--- config.mk ---
export PLATFORM = asap7
export DESIGN_NAME = pipe_hazard_ctrl_flat
export DESIGN_NICKNAME = d
export VERILOG_FILES = /design/src/rtl/pipe_hazard_ctrl_if.sv /design/src/rtl/pipe_hazard_ctrl.sv /design/src/flat_wrapper.sv
export SDC_FILE = /design/constraint.sdc
export NUM_CORES = 1
export LEC_CHECK = 0
export BUFFER_PORTS_ARGS = -buffer_cell BUFx2_ASAP7_75t_R
export CAP_MARGIN = 10
export CELL_PAD_IN_SITES_DETAIL_PLACEMENT = 2
export CELL_PAD_IN_SITES_GLOBAL_PLACEMENT = 2
export CORE_MARGIN = 1
export CORE_UTILIZATION = 36
export CORNER = WC
export DETAILED_ROUTE_END_ITERATION = 6
export PLACE_DENSITY = 0.89
export SKIP_LAST_GASP = 1
export SYNTH_ARGS = -nofsm -noshare
export SYNTH_HDL_FRONTEND = slang
export SYNTH_SLANG_ARGS = --single-unit
--- constraint.sdc ---
# times in ps, capacitances in fF
create_clock -name CLK -period 700 [get_ports CLK]
set_clock_uncertainty 15 [all_clocks]
set_input_delay 70 -clock CLK [delete_from_list [all_inputs] [get_ports CLK]]
set_output_delay 70 -clock CLK [all_outputs]
set_load 0.5 [all_outputs]
--- src/rtl/pipe_hazard_ctrl_if.sv ---
// Hazard sources from the 5-stage core and the stall/flush controls returned to it.
// master = core side driving hazard info; slave = hazard controller.
interface pipe_hazard_ctrl_if #(
    parameter int CNT_W = 32
);
    logic [4:0]       ID_RS1;
    logic [4:0]       ID_RS2;
    logic             ID_RS1_used;
    logic             ID_RS2_used;
    logic [4:0]       EX_RD;
    logic             EX_MemRead;
    logic             EX_BrTaken;
    logic             I_MISS;
    logic             I_READY;
    logic             D_REQ;
    logic             D_MISS;
    logic             D_READY;
    logic             PC_Write;
    logic             IF_ID_Write;
    logic             IF_ID_Flush;
    logic             ID_EX_Write;
    logic             ID_EX_Flush;
    logic             EX_MEM_Write;
    logic             MEM_WB_Bubble;
    logic [1:0]       STATE;
    logic [CNT_W-1:0] STALL_CYCLES;
    logic             TIMEOUT;

    modport master (
        output ID_RS1, ID_RS2, ID_RS1_used, ID_RS2_used, EX_RD, EX_MemRead, EX_BrTaken,
               I_MISS, I_READY, D_REQ, D_MISS, D_READY,
        input  PC_Write, IF_ID_Write, IF_ID_Flush, ID_EX_Write, ID_EX_Flush, EX_MEM_Write,
               MEM_WB_Bubble, STATE, STALL_CYCLES, TIMEOUT
    );

    modport slave (
        input  ID_RS1, ID_RS2, ID_RS1_used, ID_RS2_used, EX_RD, EX_MemRead, EX_BrTaken,
               I_MISS, I_READY, D_REQ, D_MISS, D_READY,
        output PC_Write, IF_ID_Write, IF_ID_Flush, ID_EX_Write, ID_EX_Flush, EX_MEM_Write,
               MEM_WB_Bubble, STATE, STALL_CYCLES, TIMEOUT
    );
endinterface

--- src/rtl/pipe_hazard_ctrl.sv ---
// Pipeline stall/flush scheduler with cache-miss hold FSM, stall counter and miss timeout.
// Latency: zero-cycle (Mealy) control response; the FSM holds the pipe across multi-cycle misses.
module pipe_hazard_ctrl #(
    parameter int CNT_W        = 32,
    parameter int MISS_TIMEOUT = 255
) (
    input  logic              CLK,
    input  logic              RSTn,
    pipe_hazard_ctrl_if.slave hz
);
    typedef enum logic [1:0] {
        ST_RUN    = 2'd0,
        ST_IMISS  = 2'd1,
        ST_DMISS  = 2'd2,
        ST_IDRAIN = 2'd3
    } state_t;

    localparam int            TW     = $clog2(MISS_TIMEOUT + 1);
    localparam logic [TW-1:0] T_MAX  = TW'(MISS_TIMEOUT);
    localparam logic [TW-1:0] T_LAST = TW'(MISS_TIMEOUT - 1);

    state_t           state, state_nxt;
    logic             i_pend, i_pend_nxt;
    logic [TW-1:0]    tcnt;
    logic [CNT_W-1:0] stall_cnt;
    logic             timeout;

    logic load_use, dmiss, freeze;
    logic pc_wr, ifid_wr, ifid_fl, idex_wr, idex_fl, exmem_wr, memwb_bub;

    assign load_use = hz.EX_MemRead && (hz.EX_RD != 5'd0) &&
                      ((hz.ID_RS1_used && (hz.ID_RS1 == hz.EX_RD)) ||
                       (hz.ID_RS2_used && (hz.ID_RS2 == hz.EX_RD)));
    assign dmiss    = hz.D_REQ && hz.D_MISS;

    always_comb begin
        state_nxt  = state;
        i_pend_nxt = i_pend;
        freeze     = 1'b0;
        pc_wr      = 1'b1;
        ifid_wr    = 1'b1;
        ifid_fl    = 1'b0;
        idex_wr    = 1'b1;
        idex_fl    = 1'b0;
        exmem_wr   = 1'b1;
        memwb_bub  = 1'b0;

        case (state)
            ST_RUN: begin
                if (dmiss) begin
                    freeze    = 1'b1;
                    state_nxt = ST_DMISS;
                end else if (hz.EX_BrTaken) begin
                    ifid_fl = 1'b1;
                    idex_fl = 1'b1;
                end else if (load_use) begin
                    pc_wr   = 1'b0;
                    ifid_wr = 1'b0;
                    idex_fl = 1'b1;
                end else if (hz.I_MISS) begin
                    pc_wr     = 1'b0;
                    ifid_fl   = 1'b1;
                    state_nxt = ST_IMISS;
                end
            end

            ST_IMISS: begin
                pc_wr   = 1'b0;
                ifid_fl = 1'b1;
                if (dmiss) begin
                    freeze     = 1'b1;
                    i_pend_nxt = 1'b1;
                    state_nxt  = ST_DMISS;
                end else if (hz.EX_BrTaken && !hz.I_READY) begin
                    // The outstanding fill is for the wrong path; drain it before refetching.
                    pc_wr     = 1'b1;
                    idex_fl   = 1'b1;
                    state_nxt = ST_IDRAIN;
                end else if (hz.I_READY) begin
                    state_nxt = ST_RUN;
                    pc_wr     = 1'b1;
                    ifid_fl   = 1'b0;
                    if (hz.EX_BrTaken) begin
                        ifid_fl = 1'b1;
                        idex_fl = 1'b1;
                    end else if (load_use) begin
                        pc_wr   = 1'b0;
                        ifid_wr = 1'b0;
                        idex_fl = 1'b1;
                    end
                end
            end

            ST_DMISS: begin
                freeze = 1'b1;
                if (hz.I_READY)
                    i_pend_nxt = 1'b0;
                if (hz.D_READY) begin
                    freeze     = 1'b0;
                    i_pend_nxt = 1'b0;
                    state_nxt  = ST_RUN;
                    if (hz.EX_BrTaken) begin
                        ifid_fl = 1'b1;
                        idex_fl = 1'b1;
                    end else begin
                        if (i_pend && !hz.I_READY) begin
                            // Fetch miss is still outstanding: resume holding the front end.
                            pc_wr     = 1'b0;
                            ifid_fl   = 1'b1;
                            state_nxt = ST_IMISS;
                        end
                        if (load_use) begin
                            pc_wr   = 1'b0;
                            ifid_wr = 1'b0;
                            ifid_fl = 1'b0;
                            idex_fl = 1'b1;
                        end
                    end
                end
            end

            ST_IDRAIN: begin
                pc_wr   = 1'b0;
                ifid_fl = 1'b1;
                if (dmiss) begin
                    freeze     = 1'b1;
                    i_pend_nxt = 1'b1;
                    state_nxt  = ST_DMISS;
                end else if (hz.I_READY) begin
                    state_nxt = ST_RUN;
                end
            end

            default: state_nxt = ST_RUN;
        endcase

        if (freeze) begin
            pc_wr     = 1'b0;
            ifid_wr   = 1'b0;
            ifid_fl   = 1'b0;
            idex_wr   = 1'b0;
            idex_fl   = 1'b0;
            exmem_wr  = 1'b0;
            memwb_bub = 1'b1;
        end

        if (!RSTn) begin
            pc_wr     = 1'b0;
            ifid_wr   = 1'b0;
            ifid_fl   = 1'b1;
            idex_wr   = 1'b0;
            idex_fl   = 1'b1;
            exmem_wr  = 1'b0;
            memwb_bub = 1'b1;
        end
    end

    always_ff @(posedge CLK or negedge RSTn) begin
        if (!RSTn) begin
            state     <= ST_RUN;
            i_pend    <= 1'b0;
            tcnt      <= '0;
            stall_cnt <= '0;
            timeout   <= 1'b0;
        end else begin
            state  <= state_nxt;
            i_pend <= i_pend_nxt;
            if (state == ST_RUN)
                tcnt <= '0;
            else if (tcnt != T_MAX)
                tcnt <= tcnt + TW'(1);
            // Sticky: the FSM keeps waiting, software inspects the flag.
            if ((state != ST_RUN) && (tcnt >= T_LAST))
                timeout <= 1'b1;
            if (!pc_wr && (stall_cnt != '1))
                stall_cnt <= stall_cnt + CNT_W'(1);
        end
    end

    assign hz.PC_Write      = pc_wr;
    assign hz.IF_ID_Write   = ifid_wr;
    assign hz.IF_ID_Flush   = ifid_fl;
    assign hz.ID_EX_Write   = idex_wr;
    assign hz.ID_EX_Flush   = idex_fl;
    assign hz.EX_MEM_Write  = exmem_wr;
    assign hz.MEM_WB_Bubble = memwb_bub;
    assign hz.STATE         = state;
    assign hz.STALL_CYCLES  = stall_cnt;
    assign hz.TIMEOUT       = timeout;
endmodule

--- src/flat_wrapper.sv ---
// flat-port wrapper written by rule: the top's interface ports become plain ports
module pipe_hazard_ctrl_flat 
#(
    parameter int CNT_W        = 32,
    parameter int MISS_TIMEOUT = 255
)
  (CLK, RSTn, hz_ID_RS1, hz_ID_RS2, hz_ID_RS1_used, hz_ID_RS2_used, hz_EX_RD, hz_EX_MemRead, hz_EX_BrTaken, hz_I_MISS, hz_I_READY, hz_D_REQ, hz_D_MISS, hz_D_READY, hz_PC_Write, hz_IF_ID_Write, hz_IF_ID_Flush, hz_ID_EX_Write, hz_ID_EX_Flush, hz_EX_MEM_Write, hz_MEM_WB_Bubble, hz_STATE, hz_STALL_CYCLES, hz_TIMEOUT);
  pipe_hazard_ctrl_if #(.CNT_W(CNT_W)) hz_i ();
  input  logic CLK;
  input  logic RSTn;
  input wire logic [$bits(hz_i.ID_RS1)-1:0] hz_ID_RS1;
  input wire logic [$bits(hz_i.ID_RS2)-1:0] hz_ID_RS2;
  input wire logic [$bits(hz_i.ID_RS1_used)-1:0] hz_ID_RS1_used;
  input wire logic [$bits(hz_i.ID_RS2_used)-1:0] hz_ID_RS2_used;
  input wire logic [$bits(hz_i.EX_RD)-1:0] hz_EX_RD;
  input wire logic [$bits(hz_i.EX_MemRead)-1:0] hz_EX_MemRead;
  input wire logic [$bits(hz_i.EX_BrTaken)-1:0] hz_EX_BrTaken;
  input wire logic [$bits(hz_i.I_MISS)-1:0] hz_I_MISS;
  input wire logic [$bits(hz_i.I_READY)-1:0] hz_I_READY;
  input wire logic [$bits(hz_i.D_REQ)-1:0] hz_D_REQ;
  input wire logic [$bits(hz_i.D_MISS)-1:0] hz_D_MISS;
  input wire logic [$bits(hz_i.D_READY)-1:0] hz_D_READY;
  output wire logic [$bits(hz_i.PC_Write)-1:0] hz_PC_Write;
  output wire logic [$bits(hz_i.IF_ID_Write)-1:0] hz_IF_ID_Write;
  output wire logic [$bits(hz_i.IF_ID_Flush)-1:0] hz_IF_ID_Flush;
  output wire logic [$bits(hz_i.ID_EX_Write)-1:0] hz_ID_EX_Write;
  output wire logic [$bits(hz_i.ID_EX_Flush)-1:0] hz_ID_EX_Flush;
  output wire logic [$bits(hz_i.EX_MEM_Write)-1:0] hz_EX_MEM_Write;
  output wire logic [$bits(hz_i.MEM_WB_Bubble)-1:0] hz_MEM_WB_Bubble;
  output wire logic [$bits(hz_i.STATE)-1:0] hz_STATE;
  output wire logic [$bits(hz_i.STALL_CYCLES)-1:0] hz_STALL_CYCLES;
  output wire logic [$bits(hz_i.TIMEOUT)-1:0] hz_TIMEOUT;
  assign hz_i.ID_RS1 = hz_ID_RS1;
  assign hz_i.ID_RS2 = hz_ID_RS2;
  assign hz_i.ID_RS1_used = hz_ID_RS1_used;
  assign hz_i.ID_RS2_used = hz_ID_RS2_used;
  assign hz_i.EX_RD = hz_EX_RD;
  assign hz_i.EX_MemRead = hz_EX_MemRead;
  assign hz_i.EX_BrTaken = hz_EX_BrTaken;
  assign hz_i.I_MISS = hz_I_MISS;
  assign hz_i.I_READY = hz_I_READY;
  assign hz_i.D_REQ = hz_D_REQ;
  assign hz_i.D_MISS = hz_D_MISS;
  assign hz_i.D_READY = hz_D_READY;
  assign hz_PC_Write = hz_i.PC_Write;
  assign hz_IF_ID_Write = hz_i.IF_ID_Write;
  assign hz_IF_ID_Flush = hz_i.IF_ID_Flush;
  assign hz_ID_EX_Write = hz_i.ID_EX_Write;
  assign hz_ID_EX_Flush = hz_i.ID_EX_Flush;
  assign hz_EX_MEM_Write = hz_i.EX_MEM_Write;
  assign hz_MEM_WB_Bubble = hz_i.MEM_WB_Bubble;
  assign hz_STATE = hz_i.STATE;
  assign hz_STALL_CYCLES = hz_i.STALL_CYCLES;
  assign hz_TIMEOUT = hz_i.TIMEOUT;
  pipe_hazard_ctrl #(.CNT_W(CNT_W), .MISS_TIMEOUT(MISS_TIMEOUT)) u_core (.CLK(CLK), .RSTn(RSTn), .hz(hz_i));
endmodule
* Word-level counts from Yosys, hierarchy flattened *
Cells that the tools add are included.

cells by class
  $add $sub $neg = 2
  $lt $le $gt $ge = 1
  equal/unequal tests = 13
  mux-type cells = 74
  reduce and logical (&&, ||, !) cells = 21

operators with widths
  operator                                                                 count
  1-bit two-way mux                                                        55
  32-bit by 1-bit adder with 32-bit output, second input constant          1
  32-bit inequality test, second input constant                            1
  2-bit two-way mux                                                        10
  8-bit two-way mux                                                        2
  5-bit equality test                                                      2
  1-bit logical AND                                                        9
  8-bit by 1-bit adder with 8-bit output, second input constant            1
  8-bit greater-or-equal comparator, second input constant                 1
  8-bit inequality test, second input constant                             1
  1-bit case mux with 4 select lines                                       2
  2-bit case mux with 4 select lines                                       1
  3-bit by 2-bit inequality test with 1-bit output, second input constant  2
  3-bit inequality test, second input constant                             2
  1-bit case mux with 3 select lines                                       2
  2-bit nonzero test                                                       3
  5-bit nonzero test                                                       1
  2-bit equality test, second input constant                               2
  1-bit case mux with 2 select lines                                       2
  4-bit AND reduction                                                      1
  3-bit AND reduction                                                      1
  3-bit OR reduction                                                       1
  2-bit by 1-bit equality test with 1-bit output, second input constant    1
  1-bit zero test                                                          2
  5 further kinds                                                          5

word-level totals
  bits in registers = 44
  input port bits = 26
  output and inout bits = 42
  word-level logic and storage cells = 116

* Longest topological paths before layout *
Gate-level depths: netlist of run 1.

  word-level depth = 14
  gate-level depth with buffers = 10
  mapped depth without buffers = 7

* Worst setup path before layout of run 1 *
Ideal clock, no wire load.

  path kind = flip-flop to flip-flop
  start = register u_core.stall_cnt[1], in the netlist u_core.hz.STALL_CYCLES[1]
  end = register u_core.stall_cnt[30], in the netlist u_core.hz.STALL_CYCLES[30]
  library setup time = 37.1 ps
  arrival time = 604.5 ps
  data required time = 647.9 ps
  setup slack = 43.4 ps
  cell stages (with the launch flop) = 11
  path buffers = 3
  period minus slack after synthesis = 656.6 ps
  cell sequence = DFFASRHQNx1 OR5x1 BUFx3 OR5x1 OR4x1 NOR3x2 AO21x1 BUFx6f BUFx12f OR3x1 XNOR2x1

on the way
  word-level cells in the longest chain between the ends = 2
  elaborated cells on any way between the ends = 3
  those cells by class = add/sub (1); eq/ne (1); reduce/logical (1)

RTL lines
  element                                                                                           RTL line                 text
  start, declared                                                                                   pipe_hazard_ctrl.sv:25   logic [CNT_W-1:0] stall_cnt;
  start signal, assigned                                                                            pipe_hazard_ctrl.sv:176  stall_cnt <= stall_cnt + CNT_W'(1);
  parallel branches: the longest is 2 deep, another holds 32-bit by 1-bit adder with 32-bit output  -

Parallel ways; which one is timed is not known.
A chain may end at the register's enable or synchronous reset.

* Worst setup path in the final report of run 1 *
  start = register u_core.stall_cnt[6], in the netlist u_core.hz.STALL_CYCLES[6]
  end = register u_core.stall_cnt[24], in the netlist u_core.hz.STALL_CYCLES[24]

Same word-level chain as after synthesis.

==> summary.md, run 1 <==
| Metric | Value |
|---|---|
| Worst setup path category | `reg2reg` |
| Top post-synthesis cells by count | `44 x DFFASRHQNx1, 39 x INVx1, 21 x OR3x1, 21 x XNOR2x2, 13 x NOR2x1` |
| Max transition margin | `0.333` |
| Via count of the routed design | `2765` |
| Synth Warn # | `1` |
| Fill cells | `690` |
| Root Driver | `BUFx2` |
| Status | `complete, no violations` |
| Routed wire length per instance | `1.92 microns` |
| Clock edge transition at the registers on the reported setup and hold paths | `about 66 ps` |
| Count of nets after finishing | `slightly above 400` |
| Share of the core filled with cells | `0.465` |
| Total global-route track usage | `0.0713` |
| Crit path DAT | `718 ps` |
| Core box area | `roughly 100 sq um` |
| Initial Utilization | `0.374` |
| Post-route DRC | `0` |
| Congestion Overflow GR | `0` |
| CP Max Fanout | `13` |
| Async S/R FF share, synth | `1.00` |
| Pre-antenna DRT Iters | `3` |
| H-tree lvl count | `2` |
| Count of input and output buffers | `67` |
| TritonCTS clock tree | `done` |
| # placed instances | `approximately 450` |
| Power per Cell Area | `around 4500 nW/um^2` |
| Max-cap violations | `0` |
| Critical Path Slowest Stage Cell | `DFFASRHQNx1` |
| Total power | `roughly 0.21 mW` |
| Number of placement rows | `37` |
| Hold/Removal Path Class | `in2reg` |
| Y dimension of the die | `12.3 microns` |
| Number of distinct library cell variants in the gate-level netlist after synthesis | `33` |
| Floorplan die area | `152 sq um` |
| Yosys top cell area share | `0.435` |
| Share of cells above drive strength 1 | `0.377` |
| Post-cts repair resize count | `0` |
| Count of placed standard cells in the final layout, fillers left out | `about 450` |
| Maximum buffer depth of the clock tree | `2` |
| Final count of hold timing violations | `0` |
| Total setup buffers inserted after CTS | `0` |
| Avg Synthesized Cell Area | `about 0.15 sq um` |
| Leakage power summed over all cells | `approximately 450 nW` |
| Leading post-synthesis cells by cell area | `DFFASRHQNx1 43%, XNOR2x2 8.8%, OR3x1 4.8%, INVx1 4.4%, OR4x1 3.2%` |
| Maximum clock frequency | `about 1500 MHz` |
| Final count of pins violating max slew | `0` |
| Sum of negative setup slack | `0 ps` |
| Number of sinks on the clock net | `44` |
| Number of standard cells after synthesis | `about 260` |
| Largest net degree at the start of global routing | `between 40 and 50` |
| Layout Area Growth over Synthesis | `24.3%` |
| Standard cell area after detailed placement | `approximately 47 sq um` |
| Delay contributed by the slowest stage of the critical path | `between 100 and 150 ps` |
| Capturing element type of the critical path | `flip-flop` |
| Global-route wire length before repair | `1400 microns` |
| Largest voltage drop on the vdd net | `around 0.0016 V` |
| Critical path cell sequence | `OR4x1 > OR5x1 > OR4x1 > NOR3x2 > AO21x1 > BUFx2 > OR5x1 > OA21x2` |
| Count of nets left with antenna violations after detail routing | `0` |
| Detailed placement HPWL | `a little under 700 microns` |
| Source-to-sink clock delay at the later pin of the worst-skew pair | `between 80 and 90 ps` |
| Vias in the first global route | `2800` |
| Drt initial violations | `55` |
| Setup Viol. Count Final | `0` |
| Cell type with the largest total area after synthesis | `DFFASRHQNx1` |
| Worst EP required | `around 750 ps` |
| ANT cells | `0` |
| Aggregate routed wire length | `roughly 870 microns` |
| Worst slew pin tran | `between 200 and 250 ps` |
| Most repeated cell in the gate-level netlist after synthesis | `DFFASRHQNx1` |
| Shortest clock period the worst path allows after layout | `between 600 and 700 ps` |
| Register area share after synthesis | `0.435` |
| Final standard cell area without fillers | `around 48 sq um` |
| #FFs+latches synth | `44` |
| Placer's final routability congestion estimate | `roughly 0.53` |
| Hold buffers post-CTS | `0` |
| Sort of element at the start of the critical path | `flip-flop` |
| Cell area after synthesis | `38.4 sq um` |
| Chip Width | `12.3 microns` |
| Most frequently used flop master after synthesis | `DFFASRHQNx1` |
| Number of buffers created by CTS | `5` |
| Number of ports placed on the die boundary | `68` |
| RSZ-0062 raised after global routing | `false` |
| Via density | `about 6.1` |
| Portion of the clock cycle consumed by the worst path in the final layout | `0.961` |
## power breakdown
| part | switching [mW] | internal (mW) | total, mW |
|---|---|---|---|
| registers | 0.0141 | 0.0670 | 0.0812 |
| logic | 0.0477 | 0.0527 | 0.101 |
| clock network | 0.0201 | 0.0109 | 0.0310 |
## state kept, by name, summed over array words and instances (netlist names)
signal                  flops
u_core.hz.STALL_CYCLES     32
u_core.i_pend               1
u_core.hz.STATE             2
u_core.hz.TIMEOUT           1
u_core.tcnt                 8
## critical path: cells and delay by family (launching register included)
| family | cells | cell delay, ps |
|---|---|---|
| buffers and inverters | 1 | 65 |
| AOI/OAI and AO/OA | 2 | 72 |
| and+or+nand+nor | 5 | 373 |
| DFF | 1 | 121 |
## per-stage QoR
stage               worst slack [ps]  hold WS, ps
global placement                58.8         72.0
detailed placement              42.9         73.7
CTS                             26.6         7.33
global route                    4.19         3.73
floorplan                       43.4         26.8
finish                          27.4         9.62
## final cells by class
class / instances / area (sq um) / share of cell area
tap: 74 / 2.16 / 0.0452
sequential: 44 / 16.7 / 0.350
multi-input combinational: 166 / 18.8 / 0.395
clock inverter: 2 / 0.175 / 0.00367
timing repair buffer: 78 / 5.70 / 0.119
inverter: 39 / 1.71 / 0.0358
clock buffer: 6 / 0.539 / 0.0113
tie: 44 / 1.92 / 0.0403
## layout by cell type, fill, tap and decap left out, drive strengths merged
cell type,instances
XNOR2,28
NAND2,8
AO22,4
AO21,6
INV,41
OA21,11
XOR2,1
BUF,84
OR5,9
AOI22,1
NOR3,3
AOI211,1
AND2,10
OR4,12
OR3,21
AND3,8
AND4,2
DFFASRHQN,44
AOI21,8
OAI22,1
OR2,8
NOR2,13
OA211,3
AO221,1
TIEHI,44
OAI21,5
AO32,2
## routing by layer
| layer | global-route usage | wire length, microns | up-vias |
|---|---|---|---|
| M1 | - | - | 1056 |
| M2 | 0.164 | 341 | 1537 |
| M5 | 0.0197 | 34 | 0 |
| M6 | 0 | 0 | 0 |
| M3 | 0.144 | 432 | 129 |
| M7 | 0 | 0 | - |
| M4 | 0.0217 | 62 | 43 |
## kinds of logic after synthesis
| logic type | count (synthesis) | synth area share |
|---|---|---|
| and+or+nand+nor | 94 | 0.239 |
| DFF | 44 | 0.435 |
| buffers and inverters | 48 | 0.0737 |
| xor gates and xnor gates | 29 | 0.124 |
| other | 1 | 0.00114 |
| AOI/OAI and AO/OA | 43 | 0.128 |
## worst paths after layout
check                      slack [ps]                                endpoint                                  start  cells past startpoint
setup / recovery                   27  u_core.hz.STALL_CYCLES[24]$_DFFE_PN0P_  u_core.hz.STALL_CYCLES[6]$_DFFE_PN0P_                      8
hold / removal                     10               u_core.i_pend$_DFFE_PN0P_                             hz_D_READY                      3
setup reg to reg                   27  u_core.hz.STALL_CYCLES[24]$_DFFE_PN0P_  u_core.hz.STALL_CYCLES[6]$_DFFE_PN0P_                      8
hold reg to reg                    72              u_core.tcnt[7]$_DFFE_PN0P_             u_core.tcnt[7]$_DFFE_PN0P_                      1
max in group asynchronous         588              u_core.tcnt[5]$_DFFE_PN0P_                                   RSTn                      2
min in group asynchronous          21  u_core.hz.STALL_CYCLES[26]$_DFFE_PN0P_                                   RSTn                      2
Note: power is estimated with default switching activity, not from simulation.
==> inputs of run 2 (changes only) <==
- PLACE_DENSITY: 0.89 -> 0.92
==> summary.md, run 2 (same netlist as run 1, synthesis figures left out) <==
| Metric | Value |
|---|---|
| Layout Area Growth over Synthesis | `24.6%` |
| Share of cells above drive strength 1 | `0.381` |
| Reg-to-reg slack, setup | `21 ps` |
| Total global-route track usage | `0.0727` |
| Largest voltage drop on the vdd net | `around 0.0017 V` |
| Via count of the routed design | `approximately 2800` |
| Worst setup path category | `reg2reg` |
| RSZ-0062 raised after global routing | `false` |
| Routed wire length per instance | `1.97 microns` |
| Chip Width | `~12 microns` |
| Shortest clock period the worst path allows after layout | `about 680 ps` |
| Y dimension of the die | `about 12 microns` |
| Share of the core filled with cells | `0.466` |
| Count of nets after finishing | `~410` |
| Final critical-path setup slack | `around 21 ps` |
| Final standard cell area without fillers | `roughly 48 sq um` |
| Via density | `6.09` |
| Maximum clock frequency | `between 1000 and 1500 MHz` |
| Initial Utilization | `0.374` |
| Sum of negative setup slack | `0 ps` |
| Max FFs per register | `32` |
| Sink of the worst hold path | `u_core.i_pend$_DFFE_PN0P_` |
| Most common cell after layout, fill and taps aside | `BUFx2` |
| ANT cells | `0` |
| Total power | `approximately 0.21 mW` |
| # placed instances | `445` |
| Cell depth of the worst hold path | `3` |
| TritonCTS clock tree | `done` |
| Final count of hold timing violations | `0` |
| Maximum buffer depth of the clock tree | `2` |
| Leakage power summed over all cells | `451 nW` |
| Root Driver | `BUFx2` |
| Power per Cell Area | `approximately 4400 nW/um^2` |
| Max transition margin | `0.379` |
| CP Max Fanout | `27` |
| Final count of pins violating max slew | `0` |
| Count of placed standard cells in the final layout, fillers left out | `455` |
| Placer's final routability congestion estimate | `0.528` |
| Pre-antenna DRT Iters | `3` |
| Global-route wire length before repair | `1450 microns` |
| H-tree lvl count | `2` |
| Max-cap violations | `0` |
| Status | `complete, no violations` |
| Aggregate routed wire length | `between 800 and 900 microns` |
| Count of input and output buffers | `67` |
| Number of ports placed on the die boundary | `68` |
| Core box area | `102 sq um` |
| Source-to-sink clock delay at the later pin of the worst-skew pair | `87 ps` |
| Hold path startpoint | `hz_I_READY` |
| Worst EP required | `745 ps` |
| Capturing element type of the critical path | `flip-flop` |
| End of the worst register-to-register path | `u_core.hz.STALL_CYCLES[24]$_DFFE_PN0P_` |
| Floorplan die area | `152 sq um` |
| Congestion Overflow GR | `0` |
| Placement-stage worst setup slack | `about 29 ps` |
| Vias in the first global route | `roughly 2900` |
| Post-route DRC | `0` |
| Worst slew pin tran | `199 ps` |
| Largest net degree at the start of global routing | `between 40 and 50` |
| Number of sinks on the clock net | `between 40 and 50` |
| Count of nets left with antenna violations after detail routing | `0` |
| Crit path DAT | `724 ps` |
| Drt initial violations | `49` |
| Hold slack final | `about 19 ps` |
| Most used cells in the layout excluding fill and tap cells | `83 x BUFx2, 44 x DFFASRHQNx1, 44 x TIEHIx1` |
| Sort of element at the start of the critical path | `flip-flop` |
| Number of buffers created by CTS | `5` |
| Hold/Removal Path Class | `in2reg` |
| Reg2reg path depth | `8` |
| Number of placement rows | `37` |
| R2r startpoint | `u_core.hz.STALL_CYCLES[7]$_DFFE_PN0P_` |
| Detailed placement HPWL | `roughly 720 microns` |
| Critical Path Source | `u_core.hz.STALL_CYCLES[7]$_DFFE_PN0P_` |
| Standard cell area after detailed placement | `roughly 47 sq um` |
| Clock edge transition at the registers on the reported setup and hold paths | `between 60 and 70 ps` |
| Setup Viol. Count Final | `0` |
| Portion of the clock cycle consumed by the worst path in the final layout | `0.970` |
## run 2: worst max-delay path: stages (launching register included)
cell	delay (ps)
DFFASRHQNx1	114
OR4x1	76
OR5x1	104
OR4x1	100
NOR3x2	37
AO21x1	34
BUFx4	73
OR5x1	62
OA21x2	36
## run 2: how the worst max path moves through the flow
stage | to | cells after the start
floorplan | u_core.hz.STALL_CYCLES[30]$_DFFE_PN0P_ | 10
global placement | u_core.hz.STALL_CYCLES[24]$_DFFE_PN0P_ | 8
detailed placement | u_core.hz.STALL_CYCLES[24]$_DFFE_PN0P_ | 8
CTS | u_core.hz.STALL_CYCLES[24]$_DFFE_PN0P_ | 8
global route | u_core.hz.STALL_CYCLES[24]$_DFFE_PN0P_ | 8
finish | u_core.hz.STALL_CYCLES[24]$_DFFE_PN0P_ | 8
## run 2: power breakdown
group          switching, mW  leakage, nW  internal (mW)
logic                 0.0489          342         0.0532
registers             0.0133         99.4         0.0670
clock network         0.0212         9.31        0.00788
## run 2: layer usage
| layer | vias to the layer above | routed length [microns] | global-route usage | part of all wire |
|---|---|---|---|---|
| M3 | 139 | 452 | 0.151 | 0.50 |
| M1 | 1057 | - | - | - |
| M2 | 1544 | 328 | 0.157 | 0.37 |
| M4 | 31 | 90 | 0.0312 | 0.10 |
| M5 | 0 | 25 | 0.0161 | 0.028 |
| M6 | 0 | 0 | 0 | 0 |
| M7 | - | 0 | 0 | 0 |
## run 2: cell type report
class                      instances  area [sq um]
fill                             671          54.7
multi-input combinational        166          18.8
clock inverter                     3         0.277
tap                               74          2.16
clock buffer                       5         0.365
inverter                          39          1.71
timing repair buffer              80          5.88
tie                               44          1.92
sequential                        44          16.7
## run 2: repair_timing
| item | 4_1_cts | 5_1_grt |
|---|---|---|
| endpoints found under the setup margin | 0 | 14 |
| resized for setup | 0 | 1 |
| endpoints found under the hold margin | 0 | 1 |
| setup buffers | 0 | 1 |
| hold buffers | 0 | 1 |
==> inputs of run 3 (changes only) <==
- CTS_BUF_LIST: default -> BUFx16f_ASAP7_75t_R
- CTS_CLUSTER_SIZE: default -> 25
==> summary.md, run 3 (same netlist as run 1, synthesis figures left out) <==
| Metric | Value |
|---|---|
| Status | `complete, no violations` |
| Capturing element type of the critical path | `flip-flop` |
| Sequential share of power | `0.328` |
| Final count of pins violating max slew | `0` |
| Post-cts repair resize count | `0` |
| Core box area | `102 sq um` |
| Portion of the clock cycle consumed by the worst path in the final layout | `0.964` |
| Number of buffers created by CTS | `5` |
| Multi-input gate area in the final layout | `18.8 sq um` |
| Via count of the routed design | `around 2800` |
| Drt initial violations | `54` |
| Worst slew pin tran | `205 ps` |
| Standard cell area after detailed placement | `roughly 47 sq um` |
| Total global-route track usage | `0.0745` |
| Layout Area Growth over Synthesis | `27.4%` |
| Maximum clock frequency | `roughly 1500 MHz` |
| Most common cell after layout, fill and taps aside | `BUFx2` |
| Max-cap violations | `0` |
| Maximum buffer depth of the clock tree | `2` |
| TritonCTS clock tree | `done` |
| Largest net degree at the start of global routing | `between 40 and 50` |
| # placed instances | `between 400 and 500` |
| Pint | `approximately 0.16 mW` |
| RSZ-0062 raised after global routing | `false` |
| Count of placed standard cells in the final layout, fillers left out | `about 450` |
| Hold buffers post-CTS | `0` |
| Critical Path Slowest Stage Cell | `DFFASRHQNx1` |
| Floorplan die area | `roughly 150 sq um` |
| Hold/Removal Path Class | `in2reg` |
| Max FFs per register | `32` |
| Critical path cell sequence | `OR4x1 > OR5x1 > OR4x1 > NOR3x2 > AO21x1 > BUFx3 > OR5x1 > OA21x2` |
| Fill cells | `658` |
| Chip Width | `between 10 and 15 microns` |
| Switching fraction of total power | `0.351` |
| Pre-antenna DRT Iters | `3` |
| Aggregate routed wire length | `908 microns` |
| Final standard cell area without fillers | `slightly below 50 sq um` |
| Register area | `16.7 sq um` |
| CP Max Fanout | `27` |
| Global-route wire length before repair | `1470 microns` |
| Delay contributed by the slowest stage of the critical path | `about 110 ps` |
| Worst EP required | `709 ps` |
| Share of the core filled with cells | `0.477` |
| Post-route DRC | `0` |
| Detailed placement HPWL | `718 microns` |
| Power per Cell Area | `slightly above 5000 nW/um^2` |
| Count of nets left with antenna violations after detail routing | `0` |
| Root Driver | `BUFx16f` |
| Routed wire length per instance | `~2 microns` |
| Share of cells above drive strength 1 | `0.377` |
| Congestion Overflow GR | `0` |
| Sort of element at the start of the critical path | `flip-flop` |
| Leakage power summed over all cells | `roughly 480 nW` |
| Total setup buffers inserted after CTS | `0` |
| Placement-stage worst setup slack | `approximately 29 ps` |
| Clock network fraction of total power | `0.262` |
| H-tree lvl count | `2` |
| Vias in the first global route | `~2900` |
| Number of sinks on the clock net | `44` |
| Setup Viol. Count Final | `0` |
| Shortest clock period the worst path allows after layout | `roughly 670 ps` |
| Initial Utilization | `0.374` |
| Crit path DAT | `683 ps` |
| Number of placement rows | `37` |
| Hold slack final | `between 40 and 50 ps` |
| Switching power of the nets | `approximately 0.087 mW` |
| Final critical-path setup slack | `roughly 25 ps` |
| ANT cells | `0` |
| Count of input and output buffers | `between 60 and 70` |
| Worst setup path category | `reg2reg` |
| Most used cells in the layout excluding fill and tap cells | `76 x BUFx2, 44 x DFFASRHQNx1, 44 x TIEHIx1` |
| Final count of hold timing violations | `0` |
| Source-to-sink clock delay at the later pin of the worst-skew pair | `~57 ps` |
| Y dimension of the die | `about 12 microns` |
| Sum of negative setup slack | `0 ps` |
| Via density | `6.12` |
| Count of nets after finishing | `~400` |
| Clock edge transition at the registers on the reported setup and hold paths | `between 15 and 20 ps` |
| Placer's final routability congestion estimate | `around 0.53` |
| Portion of total power attributed to combinational logic | `0.410` |
| Total power | `approximately 0.25 mW` |
| Number of ports placed on the die boundary | `~70` |
| Max transition margin | `0.360` |
| Largest voltage drop on the vdd net | `approximately 0.0017 V` |
==> run 3: worst paths after layout <==
check	startpoint	to	slack [ps]	cells after the start
hold / removal	hz_D_READY	u_core.i_pend$_DFFE_PN0P_	50	3
max in group asynchronous	RSTn	u_core.hz.STALL_CYCLES[16]$_DFFE_PN0P_	542	2
min in group asynchronous	RSTn	u_core.hz.STALL_CYCLES[23]$_DFFE_PN0P_	76	2
setup / recovery	u_core.hz.STALL_CYCLES[6]$_DFFE_PN0P_	u_core.hz.STALL_CYCLES[24]$_DFFE_PN0P_	25	8
hold reg to reg	u_core.tcnt[7]$_DFFE_PN0P_	u_core.tcnt[7]$_DFFE_PN0P_	74	1
setup reg to reg	u_core.hz.STALL_CYCLES[6]$_DFFE_PN0P_	u_core.hz.STALL_CYCLES[24]$_DFFE_PN0P_	25	8
==> run 3: per-layer routing <==
layer  wire (microns)  global-route usage  vias up
M1                  -                   -     1053
M3                466               0.157      136
M2                331               0.158     1551
M4                 85              0.0307       31
M5                 24              0.0186        0
M6                  0                   0        0
M7                  0                   0        -
==> run 3: area by class of cell <==
| class | instances | share of cell area |
|---|---|---|
| inverters | 39 | 0.0349 |
| well taps | 74 | 0.0441 |
| clock buffers | 5 | 0.0328 |
| tie cells | 44 | 0.0394 |
| multi-input cells | 166 | 0.385 |
| flip-flops and latches | 44 | 0.341 |
| repair buffers | 78 | 0.117 |
| clock inverters | 3 | 0.00567 |
==> run 3: worst max-delay path, delay by kind of cell, from the launching register on <==
family / cells / cell delay, ps
flip-flops: 1 / 105
AO/OA/AOI/OAI: 2 / 67
AND/OR/NAND/NOR: 5 / 380
buffers and inverters: 1 / 71
==> run 3: power groups by stage <==
stage | registers, mW | logic [mW] | clock network (mW)
global placement | 0.0815 | 0.100 | 0
global route | 0.0825 | 0.108 | 0.0677
finish | 0.0814 | 0.102 | 0.0651
CTS | 0.0814 | 0.103 | 0.0658
detailed placement | 0.0821 | 0.102 | 0
floorplan | 0.0812 | 0.0763 | 0
